### src/rtl/serial_sub_pkg.sv
// serial_sub_pkg
// Shared definitions for the bit-serial subtractor slice: FSM state
// encodings, the default operand width and the bit-counter width helper.
package serial_sub_pkg;

  localparam int unsigned DEFAULT_WIDTH = 8;

  typedef enum logic [1:0] {
    IDLE = 2'b00,
    RUN  = 2'b01,
    DONE = 2'b10
  } state_t;

  // Bit counter must index 0..WIDTH-1; a 1-bit operand still needs a 1-bit counter.
  function automatic int unsigned cnt_width(input int unsigned w);
    return ($clog2(w) < 1) ? 1 : $clog2(w);
  endfunction

endpackage

### src/rtl/fullsubtractor_bit.sv
// fullsubtractor_bit
// Combinational one-bit full subtractor: Diff = A - B - Bin.
// Ports:
//   A      in  minuend bit
//   B      in  subtrahend bit
//   Bin    in  borrow in
//   Diff   out difference bit
//   Borrow out borrow out
module fullsubtractor_bit (
  input  logic A,
  input  logic B,
  input  logic Bin,
  output logic Diff,
  output logic Borrow
);

  always_comb begin
    Diff   = A ^ B ^ Bin;
    Borrow = (~A & B) | (~(A ^ B) & Bin);
  end

endmodule

### src/rtl/serial_subtractor_ctrl.sv
// serial_subtractor_ctrl
// Bit-serial unsigned subtractor: computes Diff = (A - B) mod 2^WIDTH over
// WIDTH RUN cycles using one shared fullsubtractor_bit, LSB first, with the
// borrow held in a register between cycles.
// Ports:
//   clk    in  rising-edge clock
//   rst    in  asynchronous active-high reset
//   start  in  request; sampled only in IDLE
//   A, B   in  operands, captured on the accepting edge
//   busy   out high while in RUN
//   done   out one-cycle pulse, result valid
//   Diff   out result, holds until the next result
//   Borrow out final borrow (A < B), holds with Diff
module serial_subtractor_ctrl
  import serial_sub_pkg::*;
#(
  parameter int unsigned WIDTH = DEFAULT_WIDTH
) (
  input  logic             clk,
  input  logic             rst,
  input  logic             start,
  input  logic [WIDTH-1:0] A,
  input  logic [WIDTH-1:0] B,
  output logic             busy,
  output logic             done,
  output logic [WIDTH-1:0] Diff,
  output logic             Borrow
);

  localparam int unsigned   CW   = cnt_width(WIDTH);
  localparam logic [CW-1:0] LAST = CW'(WIDTH - 1);

  state_t           state;
  logic [WIDTH-1:0] a_sh;
  logic [WIDTH-1:0] b_sh;
  logic [WIDTH-1:0] d_sh;
  logic [WIDTH-1:0] d_next;
  logic [CW-1:0]    cnt;
  logic             br;
  logic             cell_d;
  logic             cell_bout;

  fullsubtractor_bit u_cell (
    .A      (a_sh[0]),
    .B      (b_sh[0]),
    .Bin    (br),
    .Diff   (cell_d),
    .Borrow (cell_bout)
  );

  // New difference bit enters at the MSB; after WIDTH shifts bit 0 is the LSB.
  // A 1-bit result has nothing to shift, so the cell output is the whole value.
  generate
    if (WIDTH == 1) begin : g_w1
      assign d_next = cell_d;
    end else begin : g_wn
      assign d_next = {cell_d, d_sh[WIDTH-1:1]};
    end
  endgenerate

  always_ff @(posedge clk or posedge rst) begin
    if (rst) begin
      state  <= IDLE;
      a_sh   <= '0;
      b_sh   <= '0;
      d_sh   <= '0;
      cnt    <= '0;
      br     <= 1'b0;
      Diff   <= '0;
      Borrow <= 1'b0;
    end else begin
      case (state)
        IDLE: begin
          if (start) begin
            a_sh  <= A;
            b_sh  <= B;
            br    <= 1'b0;
            cnt   <= '0;
            state <= RUN;
          end
        end
        RUN: begin
          a_sh <= a_sh >> 1;
          b_sh <= b_sh >> 1;
          br   <= cell_bout;
          d_sh <= d_next;
          cnt  <= cnt + CW'(1);
          // Result registers take the shifted value including this final bit.
          if (cnt == LAST) begin
            Diff   <= d_next;
            Borrow <= cell_bout;
            state  <= DONE;
          end
        end
        DONE:    state <= IDLE;
        default: state <= IDLE;
      endcase
    end
  end

  assign busy = (state == RUN);
  assign done = (state == DONE);

endmodule
### config.mk
export PLATFORM = ihp-sg13g2
export DESIGN_NAME = serial_subtractor_ctrl
export DESIGN_NICKNAME = d
export VERILOG_FILES = /design/src/rtl/serial_sub_pkg.sv /design/src/rtl/fullsubtractor_bit.sv /design/src/rtl/serial_subtractor_ctrl.sv
export SDC_FILE = /design/constraint.sdc
export NUM_CORES = 1
export LEC_CHECK = 0
export ABC_AREA = 1
export BUFFER_PORTS_ARGS = -buffer_cell sg13g2_buf_2
export CORE_UTILIZATION = 40
export CTS_CLUSTER_SIZE = 4
export DETAILED_ROUTE_END_ITERATION = 7
export GPL_ROUTABILITY_DRIVEN = 0
export SLEW_MARGIN = 15
export SYNTH_ARGS = -nofsm -noshare
export SYNTH_HDL_FRONTEND = slang
export SYNTH_SLANG_ARGS = --single-unit
### constraint.sdc
create_clock -name clk -period 2.1 [get_ports clk]
set_clock_uncertainty 0.15 [all_clocks]
set_input_delay 0.21 -clock clk [delete_from_list [all_inputs] [get_ports clk]]
set_output_delay 0.21 -clock clk [all_outputs]
set_load 0.1 [all_outputs]
Word-level counts from Yosys, hierarchy flattened
Index checks and enable logic that the tools add are counted.
{"block": "word_totals", "input_bits": 19, "out_inout_bits": 11, "reg_bits": 39}
{"block": "op_classes", "n_bitwise": 7, "n_eq_ne": 5, "reduce_logical": 5, "addsub": 1, "muxes": 11}
{"operator": "8-bit one-hot mux with 2 select lines", "count": 2}
{"operator": "8-bit two-way mux", "count": 2}
{"operator": "3-bit one-hot mux with 2 select lines", "count": 1}
{"operator": "2-bit AND reduction", "count": 3}
{"operator": "2-bit two-way mux", "count": 2}
{"operator": "2-bit one-hot mux with 2 select lines", "count": 1}
{"operator": "3-bit by 1-bit adder with 3-bit output (second input constant)", "count": 1}
{"operator": "3-bit equality test (second input constant)", "count": 1}
{"operator": "3-bit two-way mux", "count": 1}
{"operator": "1-bit AND", "count": 2}
{"operator": "2-bit by 1-bit equality test with 1-bit output (second input constant)", "count": 1}
{"operator": "2-bit equality test (second input constant)", "count": 1}
{"operator": "2-bit zero test", "count": 1}
{"operator": "2-bit by 1-bit inequality test with 1-bit output (second input constant)", "count": 1}
{"operator": "2-bit inequality test (second input constant)", "count": 1}
{"operator": "1-bit inverter", "count": 2}
{"operator": "1-bit one-hot mux with 2 select lines", "count": 1}
{"operator": "2-bit nonzero test", "count": 1}
{"operator": "1-bit bitwise XOR", "count": 2}
{"operator": "1-bit two-way mux", "count": 1}
{"operator": "1-bit bitwise OR", "count": 1}

Depth between registers and ports, before layout
Gate-level depths: netlist of the first run.
{"block": "logic_depth", "ltp_word": 5, "depth_mapped": 6, "ltp_nobuf": 6}

By module
From an unflattened synthesis of the first run, not the netlist that was laid out.
{"block": "unflattened", "hier_cells": 212, "hier_area_um2": 3472.8}
{"module": "serial_subtractor_ctrl", "seq_area_each_um2": 1861.6, "area_per_inst_um2": 3383.9, "instances": 1, "cells_per_inst": 201}
{"module": "fullsubtractor_bit", "seq_area_each_um2": 0.0, "area_per_inst_um2": 88.9, "instances": 1, "cells_per_inst": 11}

Least setup slack after synthesis of the first run
No wires, ideal clock.
{"block": "synth_path", "path_type": "flip-flop to output port", "start": "register state[1]", "end": "output port done", "arrival_time_ps": 825, "setup_slack_ps": 915, "path_stages_with_launch": 3, "path_buffers": 0, "required_ps": 1740, "cell_sequence": "dfrbpq_1 inv_4 nor2_1"}
{"block": "synth_between", "elab_chain_len": 1}
{"item": "from (decl)", "line_no": "serial_subtractor_ctrl.sv:33", "text": "state_t state;"}
{"item": "from (signal assigned)", "line_no": "serial_subtractor_ctrl.sv:63", "text": "state <= IDLE;"}
{"item": "from (signal assigned)", "line_no": "serial_subtractor_ctrl.sv:79", "text": "state <= RUN;"}
{"item": "from (signal assigned)", "line_no": "serial_subtractor_ctrl.sv:92", "text": "state <= DONE;"}
{"item": "2-bit equality test", "line_no": "serial_subtractor_ctrl.sv:102", "text": "assign done = (state == DONE);"}
{"item": "to (decl)", "line_no": "serial_subtractor_ctrl.sv:25", "text": "output logic done,"}
No other way between the ends.

Final worst setup path of the first run
{"block": "layout_path", "start": "register state[1]", "end": "output port busy"}
{"block": "layout_between", "elab_chain_len": 1}
{"item": "2-bit by 1-bit equality test with 1-bit output", "line_no": "serial_subtractor_ctrl.sv:101", "text": "assign busy = (state == RUN);"}
{"item": "to (decl)", "line_no": "serial_subtractor_ctrl.sv:24", "text": "output logic busy,"}
No other way between the ends.

==> impl_metrics.tcl, run 1 <==
set metrics [dict create \
    status "finished, final reports clean" \
    cp_max_fo 7 \
    wl_metal4_um 21 \
    drv_fanout 0 \
    netlist_instances 186 \
    drive_above_1_share_pct 19.25 \
    well_tap_count 0 \
    core_area_um2 7225 \
    yosysWarningCount 1 \
    postCtsSetupBuffers 0 \
    fp.dieH_um 122.4 \
    h-tree-depth 3 \
    grt_pass1_wl_mm 8.244 \
    initial_utilization_pct 42.32 \
    critPathArrivalTime_ps 1220 \
    firstDrtPassIters 4 \
    fmax_mhz 633.3 \
    first_iter_violations 48 \
    ios 30 \
    path_cells "inv_4 > nand2_2 > buf_1 > inv_2 > buf_1 > buf_2" \
    fin_setup_tns_ps 0 \
    viasPerCell 5.381 \
    overflow 0 \
    cp_common_cell "buf_1" \
    yosys.area.top_type "dfrbpq_1" \
    drc 0 \
    netlist-cell-type-count 15 \
    r2r_slack_ps 730 \
    syn_area_per_cell_um2 16.44 \
    syn_nets 205 \
    min_period_over_period_pct 75.19 \
    grt_use_total_pct 4.910 \
    yosysSeqAreaShare_pct 60.89 \
    fillers 438 \
    detail-route-antenna-nets 0 \
    grt_pass1_vias 1354 \
    antenna_found_initial 0 \
    area_growth_pct 15.85 \
    critical_path_class "register to output port" \
    num_antenna_cells 0 \
    fp.dieArea_um2 14990 \
    wirelength_mm 4.955 \
    metal3_length_mm 2.153 \
    cts_tree "built" \
    p_leak_nw 243.2 \
    io_buffers 29 \
    crit_buf_inv 5 \
    cp-start-kind "register" \
    clkLatencyLatePin_ps 220 \
    rows 22 \
    cpPeakStageDelay_ps 260 \
    cts_buffers 9 \
    synth-seq-cells 38 \
    cts_buffer_depth 2 \
    ir_drop_uv 4967 \
    fin_nets 258 \
    hold_slack_ps 17.68 \
    clock_sinks 38 \
    wl_per_cell_um 20.73 \
    worst_pin_slew_ps 249.7 \
    final_common_cell "nand2_1" \
    seq_area_um2 1862 \
    hold_viol_final 0 \
    setup_viol 0 \
    hold_path_class "input port to register" \
    fp.dieW_um 122.4 \
    ys_top_cells_by_area "dfrbpq_1, nand2_1, o21ai_1" \
    cts-root-buf "buf_4" \
    slew_viol_final 0 \
    period_needed_ps 1579 \
    dpl.hpwl_mm 3.727 \
    cp-end-kind "output port" \
    maxSlewHeadroom_pct 90.04 \
    required_ps 1740 \
    clk_pin_slew_worst_paths_ps 40 \
    metal2Wirelength_mm 2.781 \
    placedCellCount 227 \
    syn_area_um2 3057 \
    pre_cts_slack_ps 746.2 \
    grt_start_max_net_pins 9 \
    multi_input_area_um2 1011 \
    path_delay_family "buffers and inverters" \
    final_cell_mix "nand2_1, dfrbpq_1, buf_2, o21ai_1, a21oi_1" \
    setup_ws_ps 521.0 \
    rsz0062_at_grt "false" \
    vias 1286 \
    utilization_pct 49.02 \
    synth_top_area_share_pct 60.89 \
    final_cells 239 \
    maxCapViolCount 0 \
    p_per_area_nw_per_um2 790.1 \
    critical_path.slowest_cell "buf_2" \
]
-- cell families after synthesis --
kind of cell | share of synthesized area, %
buffers and inverters | 6.053
and+or+nand+nor | 18.52
DFF | 60.89
AOI/OAI and AO/OA | 14.54
-- cells in the mapped netlist --
| cell type | count |
|---|---|
| nand3_1 | 2 |
| a21oi_1 | 24 |
| inv_1 | 17 |
| nor2_1 | 23 |
| o21ai_1 | 25 |
| nor3_2 | 1 |
| nand2_1 | 41 |
| nand2_2 | 5 |
| dfrbpq_1 | 38 |
| buf_1 | 2 |
| buf_8 | 1 |
| inv_2 | 1 |
| inv_4 | 1 |
| nand3b_1 | 1 |
| buf_2 | 4 |
-- layer usage --
layer / share of wire [%] / up-vias / GRT usage [%]
Metal1: - / 734 / -
Metal2: 56 / 548 / 13.09
Metal3: 43 / 4 / 7.305
Metal4: 0.42 / 0 / 0
Metal5: 0 / - / 0
-- timing repair --
action / in CTS / in global routing
hold buffers: 1 / 0
endpoints found under the setup margin: 0 / 0
hold endpoints to repair: 1 / 0
resized for setup: 0 / 0
-- report_power, final --
part	switching (mW)	internal, mW
Sequential	0.109	1.44
Clock	0.160	0.160
Combinational	0.678	0.256
-- path summary, 6_finish.rpt --
path / from / end / cells after the start
max in group asynchronous: rst / b_sh[6]$_DFFE_PP0P_ / 4
max: state[1]$_DFFE_PP0P_ / busy / 6
min: B[7] / b_sh[7]$_DFFE_PP0P_ / 3
min reg2reg: d_sh[2]$_DFFE_PP0P_ / d_sh[2]$_DFFE_PP0P_ / 2
min in group asynchronous: rst / d_sh[1]$_DFFE_PP0P_ / 2
max reg2reg: state[1]$_DFFE_PP0P_ / a_sh[4]$_DFFE_PP0P_ / 8
-- area by class of cell --
class	instances	area share (%)
timing repair buffer	49	11.78
clock inverter	2	0.3074
sequential	38	52.56
inverter	19	3.125
multi-input combinational	122	28.53
clock buffer	9	3.689
-- per-stage QoR --
stage	total power [mW]	cell area, um2
floorplan	2.277	3057
global placement	2.489	3384
detailed placement	2.497	3384
CTS	2.823	3542
global route	2.965	3542
finish	2.798	3542
-- sequential cells by signal, indices dropped and copies added (netlist names) --
name    cells
a_sh        8
b_sh        8
Borrow      1
d_sh        7
cnt         3
Diff        8
state       2
br          1
-- worst register-to-register path, stage delays in order, from the launching register on --
cell and delay (ps):
dfrbpq_1 190, inv_4 40, nand2_2 90, buf_1 170, inv_2 90, buf_1 170
buf_1 190, nand2_1 80, a21oi_1 80
(Power assumes the default switching activity.)
==> run 2: changes to the inputs <==
Settings changed: ABC_AREA 1 to 0.
Clock period 2.1 ns to 1.6 ns, I/O delays scaled along.
==> impl_metrics.tcl, run 2 <==
set metrics [dict create \
    min_period_over_period_pct 80.68 \
    wl_per_cell_um 28.16 \
    cp_max_fo 7 \
    well_tap_count 0 \
    syn_nets 139 \
    cts_buffer_depth 2 \
    cts_hold_buf 0 \
    path_delay_family "buffers and inverters" \
    netlist_instances 120 \
    area_growth_pct 12.54 \
    p_leak_nw 277.9 \
    yosysMostFrequentCell "mux2_1" \
    ys.flop_type "dfrbpq_1" \
    grt_pass1_wl_mm 7.596 \
    first_iter_violations 55 \
    antenna_found_initial 0 \
    initial_utilization_pct 40.91 \
    vias 1023 \
    clockPowerShare_pct 10.5 \
    synthXorXnorAreaFrac_pct 0.9292 \
    synth-simple-area-share_pct 4.530 \
    cts-root-buf "buf_4" \
    setup_viol 0 \
    drc 0 \
    io_buffers 29 \
    synth_compound_area_share_pct 3.542 \
    grt_pass1_vias 1160 \
    p_total_mw 3.944 \
    status "finished, final reports clean" \
    hold_viol_final 0 \
    fin_nets 187 \
    h-tree-depth 3 \
    fp.dieW_um 123.4 \
    yosysWarningCount 1 \
    reg.largest.list "Diff x8, a_sh x8, b_sh x8" \
    critical_path.slowest_cell "dfrbpq_1" \
    viasPerCell 6.089 \
    slew_viol_final 0 \
    p_per_area_nw_per_um2 1122 \
    syn_area_per_cell_um2 26.04 \
    intPower_mw 2.792 \
    required_ps 1290 \
    cp-start-kind "register" \
    dpl.hpwl_mm 3.621 \
    clock_sinks 38 \
    critical_path_class "register to output port" \
    detail-route-antenna-nets 0 \
    rows 23 \
    synth_comb_area_leader "multiplexers" \
    fin_setup_tns_ps 0 \
    firstDrtPassIters 4 \
    postCtsResizedCells 0 \
    final_cell_mix "mux2_1, dfrbpq_1, buf_2, buf_1, buf_4" \
    yosysSeqAreaShare_pct 59.58 \
    utilization_pct 46.04 \
    crit_buf_inv 2 \
    syn_area_um2 3124 \
    fp.dieArea_um2 15220 \
    maxSlewHeadroom_pct 91.09 \
    sw_frac_of_total_pct 29.20 \
    worst_pin_slew_ps 223.5 \
    synth_mux_area_share_pct 27.41 \
    pre_cts_slack_ps 333.7 \
    cts_buffers 9 \
    switchingPower_mw 1.151 \
    hold_slack_ps 22.96 \
    synth_top_area_share_pct 59.58 \
    synth-seq-cells 38 \
    final_common_cell "mux2_1" \
    drv_fanout 0 \
    clk_pin_slew_worst_paths_ps 40 \
    pwr-share-seq_pct 53.2 \
    maxCapViolCount 0 \
    combPwrFrac_pct 36.3 \
    critPathArrivalTime_ps 980 \
    cpPeakStageDelay_ps 250 \
    ir_drop_uv 8996 \
    grt_start_max_net_pins 9 \
    period_needed_ps 1291 \
    ys_top_cells_by_area "dfrbpq_1, mux2_1, buf_8" \
    clkLatencyLatePin_ps 220 \
    hold_path_class "input port to register" \
    grt_use_total_pct 4.668 \
    setup_ws_ps 309.1 \
    core_area_um2 7637 \
    netlist-cell-type-count 20 \
    ios 30 \
    overflow 0 \
    drive_above_1_share_pct 26.19 \
    wirelength_mm 4.731 \
    fmax_mhz 774.7 \
    cp-end-kind "output port" \
    postCtsSetupBuffers 0 \
    rsz0062_at_grt "false" \
    cts_tree "built" \
    path_cells "nand2b_2 > inv_1 > buf_2" \
    yosys.area.top_type "dfrbpq_1" \
    fp.dieH_um 123.4 \
    num_antenna_cells 0 \
    synthTopCellsByCount "mux2_1, dfrbpq_1, o21ai_1, buf_8" \
]
==> run 2: worst paths after layout <==
check / slack, ps / endpoint / from / depth (start not counted)
hold reg to reg: 170 / Diff[0]$_DFFE_PP0P_ / d_sh[1]$_DFFE_PP0P_ / 1
setup / recovery: 310 / busy / state[0]$_DFFE_PP0P_ / 3
max in group asynchronous: 800 / Diff[3]$_DFFE_PP0P_ / rst / 4
setup reg to reg: 360 / Diff[4]$_DFFE_PP0P_ / state[0]$_DFFE_PP0P_ / 4
hold / removal: 20 / b_sh[7]$_DFFE_PP0P_ / B[7] / 3
min in group asynchronous: 130 / Borrow$_DFFE_PP0P_ / rst / 2
==> run 2: final cells by class <==
cell class / instances / area [um2]
clock buffer: 9 / 130.6
clock inverter: 2 / 10.89
fill: 444 / 4121
inverter: 3 / 16.33
multi-input combinational: 74 / 1138
sequential: 38 / 1862
timing repair buffer: 42 / 359.3
==> run 2: tightest hold or removal path, stage by stage <==
cell	delay [ps]
buf_2	60
and3_1	70
a21o_1	70
==> run 2: layer usage <==
| metal | track usage (%) | routed length, um | up-vias |
|---|---|---|---|
| Metal3 | 6.772 | 1978 | 17 |
| Metal2 | 12.68 | 2667 | 454 |
| Metal5 | 0 | 0 | - |
| Metal1 | - | - | 552 |
| Metal4 | 0 | 85 | 0 |
==> run 2: through the flow <==
step,cell area (um2),cells
final,3516,168
after global routing,3516,168
after CTS,3516,168
after floorplan,3124,120
after detailed placement,3375,157
after global placement,3375,157
==> run 2: logic make-up after synthesis <==
group                  after synthesis
multiplexers                        47
AND/OR/NAND/NOR                     14
flip-flops                          38
AO/OA/AOI/OAI                       11
buffers and inverters                8
XOR/XNOR                             2
==> run 2: power groups by stage <==
stage               Sequential, mW  Clock [mW]  Combinational (mW)
finish                        2.10       0.414                1.43
CTS                           2.11       0.427                1.45
global route                  2.15       0.469                1.53
detailed placement            2.12           0                1.45
global placement              2.10           0                1.42
floorplan                     2.43           0               0.921
